==> src/rtl/seg_scan_ctrl_if.sv <==
// Upstream-facing port of the display controller: frame-buffer write
// handshake plus the commit request/acknowledge pair.
interface seg_scan_ctrl_if #(
  parameter int NUM_DIGITS = 3,
  parameter int NUM_SEGS   = 8
);
  localparam int AW = $clog2(NUM_DIGITS);

  logic                WR_VALID;
  logic                WR_READY;
  logic [AW-1:0]       WR_ADDR;
  logic [NUM_SEGS-1:0] WR_DATA;
  logic                COMMIT;
  logic                COMMIT_DONE;

  modport master (
    output WR_VALID, WR_ADDR, WR_DATA, COMMIT,
    input  WR_READY, COMMIT_DONE
  );

  modport slave (
    input  WR_VALID, WR_ADDR, WR_DATA, COMMIT,
    output WR_READY, COMMIT_DONE
  );
endinterface

==> src/rtl/seg_scan_ctrl.sv <==
// Multiplexed 7-segment refresh scheduler with a double-buffered pattern
// store. Patterns are published to the scanned buffer only at a frame
// boundary so a frame never mixes old and new data.
module seg_scan_ctrl #(
  parameter int NUM_DIGITS = 3,
  parameter int NUM_SEGS   = 8,
  parameter int DIV_WIDTH  = 16
) (
  input  logic                  OSC_50M,
  input  logic                  RESET,
  seg_scan_ctrl_if.slave        bus,
  input  logic [3:0]            BRIGHT,
  output logic                  FRAME_START,
  output logic [NUM_DIGITS-1:0] DIGIT,
  output logic [NUM_SEGS-1:0]   SEG
);
  localparam int AW = $clog2(NUM_DIGITS);

  typedef enum logic {IDLE, PENDING} state_t;

  state_t              state, state_nxt;
  logic                copy;
  logic [DIV_WIDTH-1:0] cnt;
  logic [AW-1:0]       idx;
  logic [3:0]          bright_q;
  logic [NUM_SEGS-1:0] shadow [NUM_DIGITS];
  logic [NUM_SEGS-1:0] active [NUM_DIGITS];

  logic       cnt_max, last_dig, boundary, wr_fire, lit;
  logic [3:0] sub;

  assign cnt_max  = &cnt;
  assign last_dig = (idx == AW'(NUM_DIGITS - 1));
  assign boundary = cnt_max && last_dig;
  assign sub      = cnt[DIV_WIDTH-1 -: 4];
  // Sub-period 0 stays dark so the previous digit's segments never ghost.
  assign lit      = (sub != 4'd0) && (sub <= bright_q);

  assign bus.WR_READY = (state == IDLE) && !RESET;
  // Out-of-range addresses complete the handshake but touch nothing.
  assign wr_fire = bus.WR_VALID && bus.WR_READY &&
                   ({1'b0, bus.WR_ADDR} < (AW+1)'(NUM_DIGITS));

  // Slot counter and digit index; idx steps once per slot and wraps per frame.
  always_ff @(posedge OSC_50M) begin
    if (RESET) begin
      cnt <= '0;
      idx <= '0;
    end else begin
      cnt <= cnt + DIV_WIDTH'(1);
      if (cnt_max) idx <= last_dig ? '0 : idx + AW'(1);
    end
  end

  // Commit FSM state register.
  always_ff @(posedge OSC_50M) begin
    if (RESET) state <= IDLE;
    else       state <= state_nxt;
  end

  // Commit FSM: arm on COMMIT, publish on the next frame boundary.
  always_comb begin
    state_nxt = state;
    copy      = 1'b0;
    case (state)
      IDLE:    if (bus.COMMIT) state_nxt = PENDING;
      PENDING: if (boundary) begin
        copy      = 1'b1;
        state_nxt = IDLE;
      end
      default: state_nxt = IDLE;
    endcase
  end

  // Shadow takes writes only while IDLE; active is refreshed from it at commit.
  always_ff @(posedge OSC_50M) begin
    if (RESET) begin
      for (int i = 0; i < NUM_DIGITS; i++) begin
        shadow[i] <= '0;
        active[i] <= '0;
      end
    end else begin
      if (wr_fire) shadow[bus.WR_ADDR] <= bus.WR_DATA;
      if (copy) begin
        for (int i = 0; i < NUM_DIGITS; i++) active[i] <= shadow[i];
      end
    end
  end

  // Frame-boundary pulses and brightness latch, all aligned to the same edge.
  always_ff @(posedge OSC_50M) begin
    if (RESET) begin
      FRAME_START     <= 1'b0;
      bus.COMMIT_DONE <= 1'b0;
      bright_q        <= '0;
    end else begin
      FRAME_START     <= boundary;
      bus.COMMIT_DONE <= copy;
      if (boundary) bright_q <= BRIGHT;
    end
  end

  // Registered pin drive: one active-low strobe at most, segments gated by lit.
  always_ff @(posedge OSC_50M) begin
    if (RESET) begin
      DIGIT <= '1;
      SEG   <= '0;
    end else begin
      for (int d = 0; d < NUM_DIGITS; d++)
        DIGIT[d] <= !(lit && (idx == AW'(d)));
      SEG <= lit ? active[idx] : '0;
    end
  end
endmodule

==> src/flat_wrapper.sv <==
// flat-port wrapper written by rule: the top's interface ports become plain ports
module seg_scan_ctrl_flat 
#(
  parameter int NUM_DIGITS = 3,
  parameter int NUM_SEGS   = 8,
  parameter int DIV_WIDTH  = 16
)
  (OSC_50M, RESET, BRIGHT, FRAME_START, DIGIT, SEG, bus_WR_VALID, bus_WR_ADDR, bus_WR_DATA, bus_COMMIT, bus_WR_READY, bus_COMMIT_DONE);
  seg_scan_ctrl_if #(.NUM_DIGITS(NUM_DIGITS), .NUM_SEGS(NUM_SEGS)) bus_i ();
  input  logic OSC_50M;
  input  logic RESET;
  input  logic [3:0] BRIGHT;
  output logic FRAME_START;
  output logic [NUM_DIGITS-1:0] DIGIT;
  output logic [NUM_SEGS-1:0] SEG;
  input wire logic [$bits(bus_i.WR_VALID)-1:0] bus_WR_VALID;
  input wire logic [$bits(bus_i.WR_ADDR)-1:0] bus_WR_ADDR;
  input wire logic [$bits(bus_i.WR_DATA)-1:0] bus_WR_DATA;
  input wire logic [$bits(bus_i.COMMIT)-1:0] bus_COMMIT;
  output wire logic [$bits(bus_i.WR_READY)-1:0] bus_WR_READY;
  output wire logic [$bits(bus_i.COMMIT_DONE)-1:0] bus_COMMIT_DONE;
  assign bus_i.WR_VALID = bus_WR_VALID;
  assign bus_i.WR_ADDR = bus_WR_ADDR;
  assign bus_i.WR_DATA = bus_WR_DATA;
  assign bus_i.COMMIT = bus_COMMIT;
  assign bus_WR_READY = bus_i.WR_READY;
  assign bus_COMMIT_DONE = bus_i.COMMIT_DONE;
  seg_scan_ctrl #(.NUM_DIGITS(NUM_DIGITS), .NUM_SEGS(NUM_SEGS), .DIV_WIDTH(DIV_WIDTH)) u_core (.OSC_50M(OSC_50M), .RESET(RESET), .bus(bus_i), .BRIGHT(BRIGHT), .FRAME_START(FRAME_START), .DIGIT(DIGIT), .SEG(SEG));
endmodule
==> config.mk <==
export PLATFORM = ihp-sg13g2
export DESIGN_NAME = seg_scan_ctrl_flat
export DESIGN_NICKNAME = d
export VERILOG_FILES = /design/src/rtl/seg_scan_ctrl_if.sv /design/src/rtl/seg_scan_ctrl.sv /design/src/flat_wrapper.sv
export SDC_FILE = /design/constraint.sdc
export NUM_CORES = 1
export LEC_CHECK = 0
export ABC_AREA = 1
export BUFFER_PORTS_ARGS = -buffer_cell sg13g2_buf_2
export CAP_MARGIN = 5
export CORE_AREA = 18 18 144 147
export DETAILED_ROUTE_END_ITERATION = 7
export DIE_AREA = 0 0 162 165
export SETUP_SLACK_MARGIN = 0.15
export SLEW_MARGIN = 20
export SYNTH_ARGS = -nofsm -noshare
export SYNTH_HDL_FRONTEND = slang
export SYNTH_SLANG_ARGS = --single-unit
==> constraint.sdc <==
create_clock -name OSC_50M -period 2.35 [get_ports OSC_50M]
set_clock_uncertainty 0.2 [all_clocks]
set_input_delay 0.47 -clock OSC_50M [delete_from_list [all_inputs] [get_ports OSC_50M]]
set_output_delay 0.47 -clock OSC_50M [all_outputs]
set_load 0.01 [all_outputs]
==> results of run 1 <==
Yosys cell counts, drive strengths merged:
library cell   n  share of area (%)
dfrbpq        84                 64
nand2         65                7.3
nand3         51                7.1
inv           45                3.8
o21ai         39                5.5
nor2          23                2.6
nor3          22                3.8
buf           14                2.0
a21oi         10                1.4
a22oi         10                1.7
nand4          5               0.84
nand2b         1               0.14
nor4           1               0.17
tiehi          1               0.11
kinds of logic (layout without fill, tap and decap cells):
logic type | Yosys count | in the layout | share of synthesized area (%)
and+or+nand+nor | 168 | 168 | 22.0
DFF | 84 | 84 | 63.6
AOI/OAI and AO/OA | 59 | 59 | 8.54
buffers and inverters | 59 | 137 | 5.83
other | 1 | 84 | 0.112
per-layer routing:
metal	vias up	wire length, µm	global-route usage (%)
Metal2	1201	5600	14.1
Metal5	-	0	0
Metal3	27	4600	8.98
Metal4	0	132	0
Metal1	1530	-	-
layout make-up:
| class | count | area (µm²) | area share [%] |
|---|---|---|---|
| Timing Repair Buffer | 63 | 535 | 6.74 |
| Multi-Input combinational cell | 227 | 1980 | 25.0 |
| Sequential cell | 84 | 4120 | 51.8 |
| Clock buffer | 17 | 392 | 4.93 |
| Clock inverter | 12 | 65.3 | 0.822 |
| Tie cell | 84 | 610 | 7.67 |
| Inverter | 45 | 245 | 3.08 |
flip-flops by register name, summed over array words and instances, names as in the netlist:
name	cells
u_core.DIGIT	3
u_core.FRAME_START	1
u_core.SEG	8
u_core.active	24
u_core.bright_q	4
u_core.bus.COMMIT_DONE	1
u_core.cnt	16
u_core.idx	2
u_core.shadow	24
u_core.state	1
critical path, stage by stage (launching register included):
cell and delay (ns):
dfrbpq_1 0.22, nand2_2 0.07, nor3_2 0.11, nand4_1 0.18, nor3_2 0.13, nand4_1 0.21
nor3_2 0.17, nand3_1 0.15, buf_1 0.10, buf_1 0.11, o21ai_1 0.23, o21ai_1 0.09
worst paths after layout:
| path | start | endpoint | slack [ns] | cells after the start |
|---|---|---|---|---|
| min | u_core.shadow[1][2] | u_core.shadow[1][2] | 0.09 | 2 |
| max | u_core.cnt[0] | u_core.bright_q[0] | 0.24 | 11 |
| max reg2reg | u_core.cnt[0] | u_core.bright_q[0] | 0.24 | 11 |
| min reg2reg | u_core.shadow[1][2] | u_core.shadow[1][2] | 0.09 | 2 |
where the power goes:
part	internal (mW)	total (mW)	switching, mW
sequential	1.95	1.96	0.00759
clock	0.529	0.899	0.370
combinational	0.0173	0.0657	0.0484
what timing repair did:
item | CTS | global route
setup buffers | 0 | 10
resized for setup | 0 | 4
hold buffers | 0 | 0
setup endpoints to repair | 0 | 28
==> impl_metrics.json, run 1 <==
{
  "relSlewSlack_pct": 85.1,
  "path_class": "reg -> reg",
  "dp_cells": 493,
  "pin_count": 32,
  "layout_common_cells": "dfrbpq_1 (84), tiehi (84), nand2_1 (64), inv_1 (57), nand3_1 (51)",
  "finalHoldViolCount": 0,
  "irDropWorstVdd_v": 0.0117,
  "cts_buffer_depth": 2,
  "avgSynthCellArea_um2": 17.5,
  "cts.sinks": 84,
  "place.gp.congestion": 0.503,
  "fin_cells": 532,
  "crit_arrival_ns": 2.12,
  "finalMaxSlewViolations": 0,
  "crit_fanout": 5,
  "synth_cell_types": 19,
  "grt_pass1_vias": 2836,
  "path_clk_slew_ns": 0.03,
  "clock-root-buffer": "buf_4",
  "startpoint_type": "flop",
  "ant_nets": 0,
  "die_area_um2": 26700,
  "viasPerCell": 5.18,
  "drc": 0,
  "drt_iter0_markers": 106,
  "status": "finished with violations",
  "hpwl_um": 7840,
  "crit_path_end_kind": "flop",
  "grt_max_degree": 17,
  "grt_setup_unrepaired": "no",
  "n_fill_cell": 927,
  "drv_fanout": 1,
  "cellLeakagePower_nw": 513,
  "port_buffers": 31,
  "timing.hold.ws_ns": 0.0923,
  "cap_violations": 0,
  "grt.overflow.total": 0,
  "cts_tree": "built",
  "hold_class": "reg -> reg",
  "area_growth_syn_to_layout_pct": 22.7,
  "violations": "fanout limit",
  "num_tap_cells": 0,
  "core_area_um2": 15700,
  "clk_latency_ns": 0.34,
  "antennaDiodeCount": 0,
  "die_w_um": 162,
  "initial_utilization_pct": 41.3,
  "wire_per_inst_um": 19.4,
  "cp.required_ns": 2.36,
  "synth_area_um2": 6480,
  "layout.nets": 540,
  "netlist_instances": 371,
  "utilization_pct": 50.6,
  "cts_inserted_buffers": 17,
  "num_vias": 2758,
  "drive_gt1_share_pct": 11.3,
  "finalCritPeriodShare_pct": 89.7,
  "power.total_mw": 2.92,
  "rows": 33,
  "place_ws_ns": 0.214,
  "final_area_um2": 7950,
  "powerDensity_nw_per_um2": 368,
  "tightest_slew_ns": 0.374,
  "ys_warn_count": 2,
  "dr.pass1.iters": 4,
  "die_h_um": 165,
  "fmax_ghz": 0.475,
  "fin_crit_ns": 2.11,
  "antenna_found_initial": 0,
  "fin_setup_tns_ns": 0,
  "ys_ff_latch": 84,
  "cts_max_level": 4,
  "setup_viol": 0,
  "grt_use_total_pct": 5.62,
  "seq_area_frac_synth_pct": 63.6,
  "fin_ws_ns": 0.243,
  "wl_um": 10300,
  "postPlaceCellArea_um2": 7390,
  "grt_pass1_wl_um": 16900
}
No activity file was read; power rests on OpenSTA's default activity.
==> run 2: changes to the inputs <==
Clock period 2.35 ns to 2.1 ns, I/O delays scaled along.
==> run 2 against run 1 <==
The flow finishes with violations (fanout limit, setup timing). Register-to-register slack got worse by 0.32 ns. Setup slack lost 0.32 ns. Count of clock-buffer cells in the layout did not move. Sequential power grew 12%. Critical path depth is 12 higher. Total power rose by 12%. Core utilization grew 5.4 points. Via count rose by 15%. Combinational power increased by 19%. Cell area up 11%. Wire length increased by 18%. Sequential cell count unchanged.
==> impl_metrics.json, run 2 (synthesis gave the netlist of run 1 again) <==
{
  "status": "finished with violations",
  "violations": "fanout limit, setup timing",
  "tightest_slew_ns": 0.346,
  "utilization_pct": 56.1,
  "irDropWorstVdd_v": 0.00800,
  "grt_pass1_vias": 3108,
  "ant_nets": 0,
  "cellLeakagePower_nw": 482,
  "register_area_um2": 4120,
  "startpoint_type": "flop",
  "cap_violations": 0,
  "path_cells": "nand2_2 -> nor3_2 -> buf_1 -> nand4_1 -> buf_1 -> buf_1 -> buf_1 -> buf_1 -> buf_1 -> buf_1 -> buf_1 -> buf_1 -> buf_1 -> buf_1 -> buf_1 -> buf_1 -> buf_1 -> buf_1 -> buf_1 -> buf_1 -> inv_2 -> nor2_1 -> nor3_1",
  "port_buffers": 31,
  "fin_crit_ns": 2.18,
  "postPlaceCellArea_um2": 7410,
  "rr_startpoint": "u_core.cnt[1]",
  "swShare_pct": 14.6,
  "pin_count": 32,
  "relSlewSlack_pct": 86.2,
  "crit_arrival_ns": 2.18,
  "cp_common_cell": "buf_1",
  "antenna_found_initial": 0,
  "grt_pass1_wl_um": 18000,
  "layout_common_cells": "tiehi (84), buf_1 (81), dfrbpq_1 (81), nand2_1 (63), inv_1 (54)",
  "path_class": "reg -> reg",
  "clk_latency_ns": 0.33,
  "drv_fanout": 1,
  "power_frac_comb_pct": 2.4,
  "die_h_um": 165,
  "reg_top3": "u_core.active (24), u_core.shadow (24), u_core.cnt (16)",
  "hold_start": "BRIGHT[3]",
  "finalHoldViolCount": 0,
  "grt_setup_unrepaired": "yes",
  "fin_setup_tns_ns": -0.291,
  "wl_metal3_um": 5030,
  "ff2ff_setup_slack_ns": -0.08,
  "setup_viol": 6,
  "antennaDiodeCount": 0,
  "finalMaxSlewViolations": 0,
  "place_ws_ns": 0.111,
  "crit_fanout": 3,
  "worst_setup_path_startpoint": "u_core.cnt[1]",
  "num_tap_cells": 0,
  "wl_um": 12200,
  "internal_power_mw": 2.79,
  "drc": 0,
  "clock-root-buffer": "buf_4",
  "max_stage_delay_ns": 0.20,
  "dr.pass1.iters": 4,
  "hpwl_um": 7590,
  "fin_ws_ns": -0.0756,
  "final_common_cell": "tiehi",
  "metal4_wirelength_um": 624,
  "num_vias": 3160,
  "initial_utilization_pct": 41.3,
  "grt_use_total_pct": 5.97,
  "cts.sinks": 84,
  "finalCritPeriodShare_pct": 104,
  "wire_per_inst_um": 20.1,
  "rows": 33,
  "fmax_ghz": 0.460,
  "hold_class": "in -> reg",
  "cp.required_ns": 2.11,
  "cpMaxStageDelayCell": "dfrbpq_2",
  "cts_buffer_depth": 2,
  "n_fill_cell": 846,
  "drive_gt1_share_pct": 15.7,
  "powerDensity_nw_per_um2": 372,
  "viasPerCell": 5.21,
  "pwr-share-seq_pct": 67.0,
  "cts_max_level": 4,
  "drt_iter0_markers": 217,
  "cts_hold_buf": 0,
  "cts_inserted_buffers": 17,
  "die_area_um2": 26700,
  "p_sw_uw": 477,
  "metal2Wirelength_um": 6500,
  "crit_path_end_kind": "flop",
  "die_w_um": 162,
  "grt_max_degree": 17,
  "final_area_um2": 8800,
  "multi_input_area_um2": 2030,
  "layout.nets": 614,
  "cts_tree": "built",
  "grt.overflow.total": 0,
  "place.gp.congestion": 0.508,
  "path_clk_slew_ns": 0.04,
  "p_clk_share_pct": 30.6,
  "core_area_um2": 15700,
  "area_growth_syn_to_layout_pct": 35.8
}
-- run 2: changes by cell type in the layout (fill, tap and decap cells not counted), sizes merged --
| cell | change |
|---|---|
| buf | +74 |
-- run 2: worst paths after layout --
path / to / cells past startpoint
setup / recovery: u_core.cnt[7] / 23
hold / removal: u_core.bright_q[3] / 3
setup reg to reg: u_core.cnt[7] / 23
hold reg to reg: u_core.active[2][6] / 2
-- run 2: metrics by stage --
step,cells,power (mW),hold WS [ns]
final,606,3.27,0.0510
after global routing,606,3.36,0.0317
after CTS,575,3.29,0.0368
after detailed placement,494,2.28,0.0828
after global placement,494,2.28,0.0815
after floorplan,454,2.25,0.0682
-- run 2: final cells by class --
| class | count | area share, % |
|---|---|---|
| Sequential cell | 84 | 46.8 |
| Multi-Input combinational cell | 227 | 23.0 |
| Timing Repair Buffer | 137 | 15.1 |
| Tie cell | 84 | 6.93 |
| Clock buffer | 17 | 4.46 |
| Inverter | 45 | 2.89 |
| Clock inverter | 12 | 0.743 |
-- run 2: worst max-delay path: cells and delay by family, from the launching register on --
kind / cells / cell delay [ns]
buffers and inverters: 18 / 1.25
and+or+nand+nor: 5 / 0.39
DFF: 1 / 0.20
-- run 2: metal layers --
| layer | global-route usage [%] | vias to the layer above | part of all wire (%) |
|---|---|---|---|
| Metal1 | - | 1681 | - |
| Metal2 | 15.3 | 1378 | 53 |
| Metal3 | 9.32 | 101 | 41 |
| Metal4 | 0 | 0 | 5.1 |
| Metal5 | 0 | - | 0 |
-- run 2: power groups by stage --
stage	Sequential, mW	Combinational (mW)	Clock, mW
floorplan	2.21	0.0470	0
global placement	2.21	0.0693	0
detailed placement	2.21	0.0707	0
CTS	2.19	0.0728	1.03
global route	2.19	0.0892	1.09
finish	2.19	0.0780	1.00
-- run 2: timing repair --
action                                  in CTS  in global routing
gates resized for setup                      6                 49
setup buffers                               52                 31
pin swaps                                    7                 19
endpoints found under the setup margin      17                 39
